## src/rtl/rca_4bit.sv

```systemverilog
// Registered WIDTH-bit ripple-carry adder with carry-out, signed-overflow and zero flags.
// One-cycle latency, one result per cycle; no backpressure, the consumer must take each result when out_valid is high.

module rca_fa (
   input  logic a_i,
   input  logic b_i,
   input  logic c_i,
   output logic s_o,
   output logic co_o
);
   assign s_o  = a_i ^ b_i ^ c_i;
   assign co_o = (a_i & b_i) | (a_i & c_i) | (b_i & c_i);
endmodule

module rca_4bit #(
   parameter int WIDTH = 4
) (
   input  logic             clk,
   input  logic             rst_n,
   input  logic             in_valid,
   input  logic [WIDTH-1:0] A,
   input  logic [WIDTH-1:0] B,
   input  logic             cin,
   output logic [WIDTH:0]   sum1,
   output logic             out_valid,
   output logic             ovf,
   output logic             zero
);

   logic [WIDTH:0]   carry;
   logic [WIDTH-1:0] s_bits;
   logic [WIDTH:0]   sum_d, sum_q;
   logic             ovf_d, ovf_q;
   logic             zero_d, zero_q;
   logic             vld_q;

   assign carry[0] = cin;

   for (genvar i = 0; i < WIDTH; i++) begin : g_cell
      rca_fa u_fa (
         .a_i  (A[i]),
         .b_i  (B[i]),
         .c_i  (carry[i]),
         .s_o  (s_bits[i]),
         .co_o (carry[i+1])
      );
   end

   // Signed overflow is the disagreement between the carries into and out of the sign bit.
   assign sum_d  = {carry[WIDTH], s_bits};
   assign ovf_d  = carry[WIDTH] ^ carry[WIDTH-1];
   assign zero_d = ~|sum_d;

   always_ff @(posedge clk or negedge rst_n) begin
      if (!rst_n) begin
         sum_q  <= '0;
         ovf_q  <= 1'b0;
         zero_q <= 1'b1;
         vld_q  <= 1'b0;
      end else begin
         vld_q <= in_valid;
         if (in_valid) begin
            sum_q  <= sum_d;
            ovf_q  <= ovf_d;
            zero_q <= zero_d;
         end
      end
   end

   assign sum1      = sum_q;
   assign ovf       = ovf_q;
   assign zero      = zero_q;
   assign out_valid = vld_q;

endmodule

```

## config.mk

```make
export PLATFORM = asap7
export DESIGN_NAME = rca_4bit
export DESIGN_NICKNAME = d
export VERILOG_FILES = /design/src/rtl/rca_4bit.sv
export SDC_FILE = /design/constraint.sdc
export NUM_CORES = 1
export LEC_CHECK = 0
export BUFFER_PORTS_ARGS = -buffer_cell BUFx2_ASAP7_75t_R
export CAP_MARGIN = 20
export CORE_AREA = 1.2 1.2 5.3 5.5
export CORNER = TC
export DETAILED_ROUTE_END_ITERATION = 6
export DIE_AREA = 0 0 6.5 6.7
export GPL_TIMING_DRIVEN = 0
export HOLD_SLACK_MARGIN = 12.0
export PLACE_DENSITY = 0.66
export SYNTH_ARGS = -nofsm -noshare
export SYNTH_HDL_FRONTEND = slang
export SYNTH_SLANG_ARGS = --single-unit
export TNS_END_PERCENT = 10
```

## constraint.sdc

```tcl
# times in ps, capacitances in fF
create_clock -name clk -period 356 [get_ports clk]
set_clock_uncertainty 10 [all_clocks]
set_input_delay 106.8 -clock clk [delete_from_list [all_inputs] [get_ports clk]]
set_output_delay 106.8 -clock clk [all_outputs]
set_load 2 [all_outputs]
```

# Word-level counts from Yosys, hierarchy flattened
# Index checks and enable logic that the tools add are counted.
[totals]
regBits = 8
latchBits = 0
mem_bits_rw = 0
romBits = 0
out_inout_bits = 8
word_cells = 35
memories = 0
[classes]
n_addsub = 0
n_mul = 0
div = 0
order_cmp = 0
eq_ne = 0
shift = 0
mux = 0
n_bitwise = 29
n_reduce_logical = 2
[op_table]
columns = ["cell", "n"]
rows = [
  ["1-bit bitwise AND", 12],
  ["1-bit XOR", 9],
  ["1-bit OR", 8],
  ["5-bit OR reduction", 1],
  ["1-bit zero test", 1],
]

# Longest topological paths before layout
# Gate-level depths: netlist (run 1).
[depth]
depth_word = 14
depth_mapped = 9
mapped_depth_nobuf = 9

# Cells and area by module
# Synthesis (run 1) repeated with hierarchy kept, for this count alone.
[hier_totals]
hier_cells = 46
hier_area_um2 = 6.430
[by_module_without_submodules]
columns = ["mod", "n_inst", "cells_each", "area_per_inst_um2", "seq_area_each_um2"]
rows = [
  ["rca_4bit", 1, 34, 5.030, 3.033],
  ["rca_fa", 4, 3, 0.350, 0.000],
]

# Least setup slack after synthesis (run 1)
# OpenSTA, ideal clock, no wires.
[synth_path]
path_type = "input-to-reg"
from = "input port B[0]"
to = "register sum_q[3], in the netlist sum1[3]"
setup_ps = 18.8
arrival_time_ps = 314.2
t_required_ps = 327.2
path_slack_ps = 13.0
stages = 9
cell_sequence = "FAx1 INVx1 FAx1 INVx1 FAx1 INVx2 FAx1 NAND2x1 OA21x2"
[synth_via]
elab_chain_len = 10
elab_cells_between_ends = 13
cone_classes = "13 x bitwise"
[synth_rtl]
columns = ["element", "line_no", "rtl"]
rows = [
  ["start: declaration", "22", "input logic [WIDTH-1:0] B,"],
  ["1-bit bitwise AND", "12", "assign co_o = (a_i & b_i) | (a_i & c_i) | (b_i & c_i);"],
  ["1-bit OR", "12", ""],
  ["1-bit OR (*)", "12", ""],
  ["1-bit bitwise AND", "12", ""],
  ["1-bit OR", "12", ""],
  ["1-bit OR (*)", "12", ""],
  ["1-bit bitwise AND", "12", ""],
  ["1-bit OR", "12", ""],
  ["1-bit OR (*)", "12", ""],
  ["1-bit XOR (*)", "11", "assign s_o = a_i ^ b_i ^ c_i;"],
  ["end signal: assignment", "63", "sum_q <= sum_d;"],
  ["end: declaration", "32", "logic [WIDTH:0] sum_d, sum_q;"],
]
# Every way passes the cells marked *; elsewhere a longest branch is shown, timed or not.
# A chain may end at the register's enable or synchronous reset.

# Worst setup path after layout (run 1)
# Same ends and word-level chain as after synthesis.

==> results of run 1 <==
[power by group]
part | internal (W) | total (W) | leakage, nW | switching, W
Combinational | 0.0000112 | 0.0000236 | 3.55 | 0.0000124
Sequential | 0.0000261 | 0.0000273 | 1.43 | 0.00000119
Clock | 0.00000858 | 0.0000164 | 0.205 | 0.00000783
Total | 0.0000459 | 0.0000673 | 5.19 | 0.0000214
[routing by layer]
metal  share of wire (%)  vias to the layer above
M3                    46                       31
M4                   8.1                       13
M2                    36                      221
M6                     0                        0
M1                     -                      170
M7                     0                        -
M5                   8.1                        0
[final timing paths]
check                        start      end  slack, ps  cells past startpoint
min in group clk           sum1[4]  sum1[4]         62                      2
hold reg to reg            sum1[4]  sum1[4]         62                      2
setup / recovery              B[0]  sum1[3]         18                     10
max in group asynchronous    rst_n     zero        251                      1
setup reg to reg               ovf      ovf        225                      2
hold / removal               rst_n  sum1[4]         56                      1
[cell families (layout without fill, tap and decap cells)]
kind of cell	after synthesis	after routing
other	1	8
DFF	8	8
adders and majority gates	4	4
AOI/OAI and AO/OA	8	8
and+or+nand+nor	9	9
buffers and inverters	13	35
[stage by stage]
step | cell area (sq um) | utilization (%) | hold WS [ps] | setup slack (ps) | cells
6_report | 9.01 | 54.9 | 56.5 | 17.9 | 102
5_1_grt | 9.01 | 54.9 | 54.5 | 4.35 | 102
4_1_cts | 9.01 | 54.9 | 56.5 | 14.6 | 102
3_5_place_dp | 8.79 | 53.6 | 62.4 | -22.7 | 99
3_3_place_gp | 8.79 | 53.6 | 61.7 | -21.1 | 99
2_1_floorplan | 6.53 | - | 58.7 | 13.0 | 50
[state kept, by name, summed over array words and instances, names as in the netlist]
signal / flops
out_valid: 1
zero: 1
ovf: 1
sum1: 5
[worst max-delay path, delay by kind of cell]
kind | cells | cell delay [ps]
adders and majority gates | 4 | 130
and+or+nand+nor | 1 | 17
AOI/OAI and AO/OA | 1 | 23
buffers and inverters | 4 | 70
[layout make-up]
class	count	area, sq um
Multi-Input combinational cell	21	2.45
Sequential cell	8	3.03
Tap cell	30	0.875
Buffer	1	0.146
Tie cell	8	0.350
Clock buffer	3	0.219
Timing Repair Buffer	19	1.39
Inverter	12	0.554
Fill cell	106	7.39
[cells in the final DEF (no fill, tap or decap)]
cell type	instances
BUFx2	22
INVx1	10
DFFASRHQNx1	8
TIEHIx1	8
NAND2x1	6
OA21x2	6
FAx1	4
INVx2	2
NOR2x1	1
AND4x1	1
AO32x2	1
AND3x1	1
AO21x1	1
BUFx6f	1
==> results.ini, run 1 <==
[routing]
ant_nets=0
wl_per_cell_microns=0.971
drc_errors=0
drtIter0Drc=2
drt_pre_antenna_iters=2
viasPerCell=4.26
wl_m4_microns=8
wl_m3_microns=46
wl_microns=99
wl_m2_microns=36
routed-via-count=435

[yosys]
async_flop_share_pct=100
synth-main-ff-cell=DFFASRHQNx1
syn_inst=43
synth_compound_area_share_pct=13.3
yosys.area_share.simple_pct=12.9
synth_common_cells=10 x INVx1, 8 x DFFASRHQNx1, 6 x NAND2x1, 6 x OA21x2, 4 x FAx1
synth_xor_xnor_area_share_pct=0
synth_seq_cells=8
yosysTopAreaCell=DFFASRHQNx1
synthAdderAreaFrac_pct=13.1
ys_types=13
ys_warn_count=1
syn_area_per_cell_sq_um=0.145
yosysMostFrequentCell=INVx1
yosys.area.top_type_share_pct=48.7
syn_area_sq_um=6.23
synthTopCellsByArea=DFFASRHQNx1 49%, FAx1 13%, OA21x2 9.8%
synth_comb_area_leader=compound AO/OA/AOI/OAI gates
synth_seq_area_share_pct=48.7

[setup_path]
crit_path_frequent_cell=FAx1
slowest_stage=FAx1
cp_max_fo=3
required_ps=365
critPathKind=input pin to flip-flop
end_kind=flip-flop
crit_arrival_ps=347
crit_path_start_kind=input pin
worstPathCellList=BUFx2, FAx1, INVx1, FAx1, INVx1, FAx1, INVx2, FAx1, NAND2x1, OA21x2
slowest_delay_ps=48

[min_path]
min_path_type=input pin to async pin

[grt]
use_m4_pct=1.45
grt_pass1_wl_microns=182
grt_max_degree=11
grt_overflow=0
m2_usage_pct=6.35
busiest_layer=M2
use_m3_pct=6.17
grtUsageTotal_pct=3.36
grt_pass1_vias=461

[power]
power_density_nw_per_um2=7470
power_leakage_nw=5.19
total_power_w=0.0000673
vdd_drop_max_v=0.00197

[placed_design]
dpl.hpwl_microns=96.6
io_buffers=19
place_congestion=0.450

[die]
design.die.area_sq_um=43.6
start_util_pct=38.0
die_w_microns=6.50
std_cell_rows=15
core_sq_um=16.4
design.portCount=20
die_h_microns=6.70

[final_layout]
antennaDiodeCount=0
nets=90
drive_above_1_share_pct=44.4
area.growth.synth_to_final_pct=44.7

[sta]
finalSetupTns_ps=0
drv_slew=0
finalHoldViolCount=0
worst_pin_slew_ps=62.9
setup_violations=0
max_freq_ghz=2.96
max_slew_margin_pct=80.3
fin_crit_ps=338
fin_crit_sh_pct=95.0
rsz0062_at_grt=no

[cts]
root_buffer=BUFx2
path_clk_slew_ps=14
cts_setup_buffers=0
cts_resized=0
clockBufferDepth=2
clock_latency_ps=36
clock-sinks=8
cts_tree=done
cts_inserted_buffers=3
htree_levels=1
cts_hold_buf=0

[run]
max_cap_viol_count=0

[run_status]
status=finished, final reports clean

No activity file was read; power rests on OpenSTA's default activity.
==> run 2: changes to the inputs <==
==> constraint.sdc (replaced) <==
# times in ps, capacitances in fF
create_clock -name clk -period 356 [get_ports clk]
set_clock_uncertainty 10 [all_clocks]
set_input_delay 0 -clock clk [delete_from_list [all_inputs] [get_ports clk]]
set_output_delay 0 -clock clk [all_outputs]
set_load 2 [all_outputs]
==> run 2 against run 1 <==
Clock-buffer cell count unchanged. Wire length increased by 17%. Sequential share of layout area fell by 4.1 points. Register-to-register slack barely moved. Flip-flop and latch count stayed put. Final cell count is 17% higher. Critical path depth increased by 1. Sequential power about the same. Maximum frequency is 37% higher. Via count is 16% higher. First-iteration DRC count down 50%. Power grew 5.8%. Critical path type unchanged.
==> results.ini, run 2 (synthesized netlist as in run 1, its figures left out) <==
[run_status]
status=finished, final reports clean  ; unchanged

[power]
power_leakage_nw=6.36  ; was 5.19 nW
power_density_nw_per_um2=6950  ; was 7470 nW/um^2
swShare_pct=31.4  ; was 31.8%
vdd_drop_max_v=0.00189  ; was 0.00197 V
total_power_w=0.0000713  ; was 0.0000673 W
pwr-share-clk_pct=23.0  ; was 24.4%
internal_power_w=0.0000489  ; was 0.0000459 W
switching_power_w=0.0000224  ; was 0.0000214 W
seq_power_share_pct=38.3  ; was 40.6%
comb_power_share_pct=38.7  ; was 35.1%

[placed_design]
place_congestion=0.450  ; unchanged
dpl.hpwl_microns=96.6  ; unchanged
dpl_cell_area_sq_um=8.79  ; unchanged
io_buffers=19  ; unchanged
dp_slack_ps=84.1  ; was -22.7 ps

[setup_path]
rr_startpoint=ovf  ; unchanged
r2r.worst_path.cells=2  ; unchanged
crit_path_start_kind=input pin  ; unchanged
crit_end=sum1[3]  ; unchanged
r2r_end=ovf  ; unchanged
rrSetupSlack_ps=225  ; about the same
end_kind=flip-flop  ; unchanged
critPathLaunch=cin  ; was B[0]
required_ps=365  ; about the same
crit_arrival_ps=255  ; was 347 ps
cp_max_fo=3  ; unchanged
critPathKind=input pin to flip-flop  ; unchanged

[final_layout]
fillers=102  ; was 106
antennaDiodeCount=0  ; unchanged
area.growth.synth_to_final_pct=64.6  ; was 44.7%
multi_input_area_sq_um=2.45  ; unchanged
mostFrequentLayoutCells=39 x BUFx2, 10 x INVx1, 8 x DFFASRHQNx1, 8 x TIEHIx1  ; was 22 x BUFx2, 10 x INVx1, 8 x DFFASRHQNx1, 8 x TIEHIx1
post-route-cell-area_sq_um=10.2  ; was 9.01 sq um
drive_above_1_share_pct=55.1  ; was 44.4%
largest_reg_flops=5  ; unchanged
seqCellArea_sq_um=3.03  ; unchanged
final_common_cell=BUFx2  ; unchanged
nets=107  ; was 90

[cts]
cts_setup_buffers=0  ; unchanged
path_clk_slew_ps=14  ; about the same
clock-sinks=8  ; unchanged
root_buffer=BUFx2  ; unchanged
cts_inserted_buffers=3  ; unchanged
clockBufferDepth=2  ; unchanged
htree_levels=1  ; unchanged
clock_latency_ps=36  ; about the same
cts_tree=done  ; unchanged

[die]
design.portCount=20  ; unchanged
core_sq_um=16.4  ; unchanged
start_util_pct=38.0  ; unchanged
std_cell_rows=15  ; unchanged
die_w_microns=6.50  ; unchanged
die_h_microns=6.70  ; unchanged
design.die.area_sq_um=43.6  ; unchanged

[sta]
fin_crit_sh_pct=69.3  ; was 95.0%
worst_pin_slew_ps=63.8  ; was 62.9 ps
setup_violations=0  ; unchanged
finalSetupTns_ps=0  ; unchanged
hold_slack_ps=12.4  ; was 56.5 ps
drv_slew=0  ; unchanged
fin_crit_ps=247  ; was 338 ps
rsz0062_at_grt=no  ; unchanged
setup_slack_ps=109  ; was 17.9 ps
max_slew_margin_pct=80.1  ; was 80.3%
max_freq_ghz=4.05  ; was 2.96 GHz
finalHoldViolCount=0  ; unchanged

[routing]
drt_pre_antenna_iters=2  ; unchanged
ant_nets=0  ; unchanged
routed-via-count=503  ; was 435
wl_per_cell_microns=0.975  ; was 0.971 microns
wl_microns=116  ; was 99 microns
viasPerCell=4.23  ; was 4.26
drtIter0Drc=1  ; was 2
drc_errors=0  ; unchanged

[grt]
grt_overflow=0  ; unchanged
grt_pass1_vias=552  ; was 461
grtUsageTotal_pct=3.98  ; was 3.36%
grt_pass1_wl_microns=216  ; was 182 microns
grt_max_degree=11  ; unchanged

[run]
max_cap_viol_count=0  ; unchanged

[min_path]
min_path_type=input pin to async pin  ; unchanged

run 2: changes by cell type in the layout (fill, tap and decap cells not counted), sizes merged:
cell  previous run  this run
BUF             23        40
run 2: repair_timing:
action / CTS / global route
resized for setup: 0 / 0
setup endpoints to repair: 0 / 0
hold buffers: 17 / 0
hold endpoints to repair: 16 / 0
run 2: worst min-delay path by stage:
stage | endpoint | slack, ps | depth (start not counted)
2_1_floorplan | zero | -37 | 0
3_3_place_gp | sum1[1] | -10 | 1
3_5_place_dp | sum1[0] | -10 | 1
4_1_cts | sum1[4] | 12 | 5
5_1_grt | sum1[3] | 15 | 5
6_report | sum1[4] | 12 | 5
run 2: layout make-up:
type | instances | area share, %
multi-input combinational | 21 | 23.9
clock buffer | 3 | 2.13
tap | 30 | 8.53
tie | 8 | 3.41
inverter | 12 | 5.41
timing repair buffer | 36 | 25.6
buffer | 1 | 1.42
sequential | 8 | 29.6
run 2: stage by stage:
stage / util [%] / instances
after floorplan: - / 50
after global placement: 53.6 / 99
after detailed placement: 53.6 / 99
after CTS: 62.5 / 119
after global routing: 62.5 / 119
final: 62.5 / 119
run 2: per-layer routing:
| layer | track usage (%) | share of wire (%) | routed length [microns] | up-vias |
|---|---|---|---|---|
| M1 | - | - | - | 204 |
| M2 | 7.13 | 34 | 40 | 257 |
| M3 | 8.23 | 50 | 58 | 29 |
| M4 | 1.26 | 6.0 | 7 | 13 |
| M5 | 2.98 | 8.6 | 10 | 0 |
| M6 | 0 | 0 | 0 | 0 |
| M7 | 0 | 0 | 0 | - |
run 2: critical path: stages:
cell and delay (ps):
BUFx2 15, BUFx2 19, FAx1 20, INVx1 17
FAx1 22, INVx1 17, FAx1 38, INVx2 18
FAx1 48, NAND2x1 17, OA21x2 23
run 2: power groups by stage:
stage	clock (W)	sequential (W)	combinational, W
5_1_grt	0.0000180	0.0000274	0.0000295
6_report	0.0000164	0.0000273	0.0000276
3_5_place_dp	0	0.0000278	0.0000239
3_3_place_gp	0	0.0000276	0.0000238
4_1_cts	0.0000165	0.0000273	0.0000278
2_1_floorplan	0	0.0000276	0.0000154
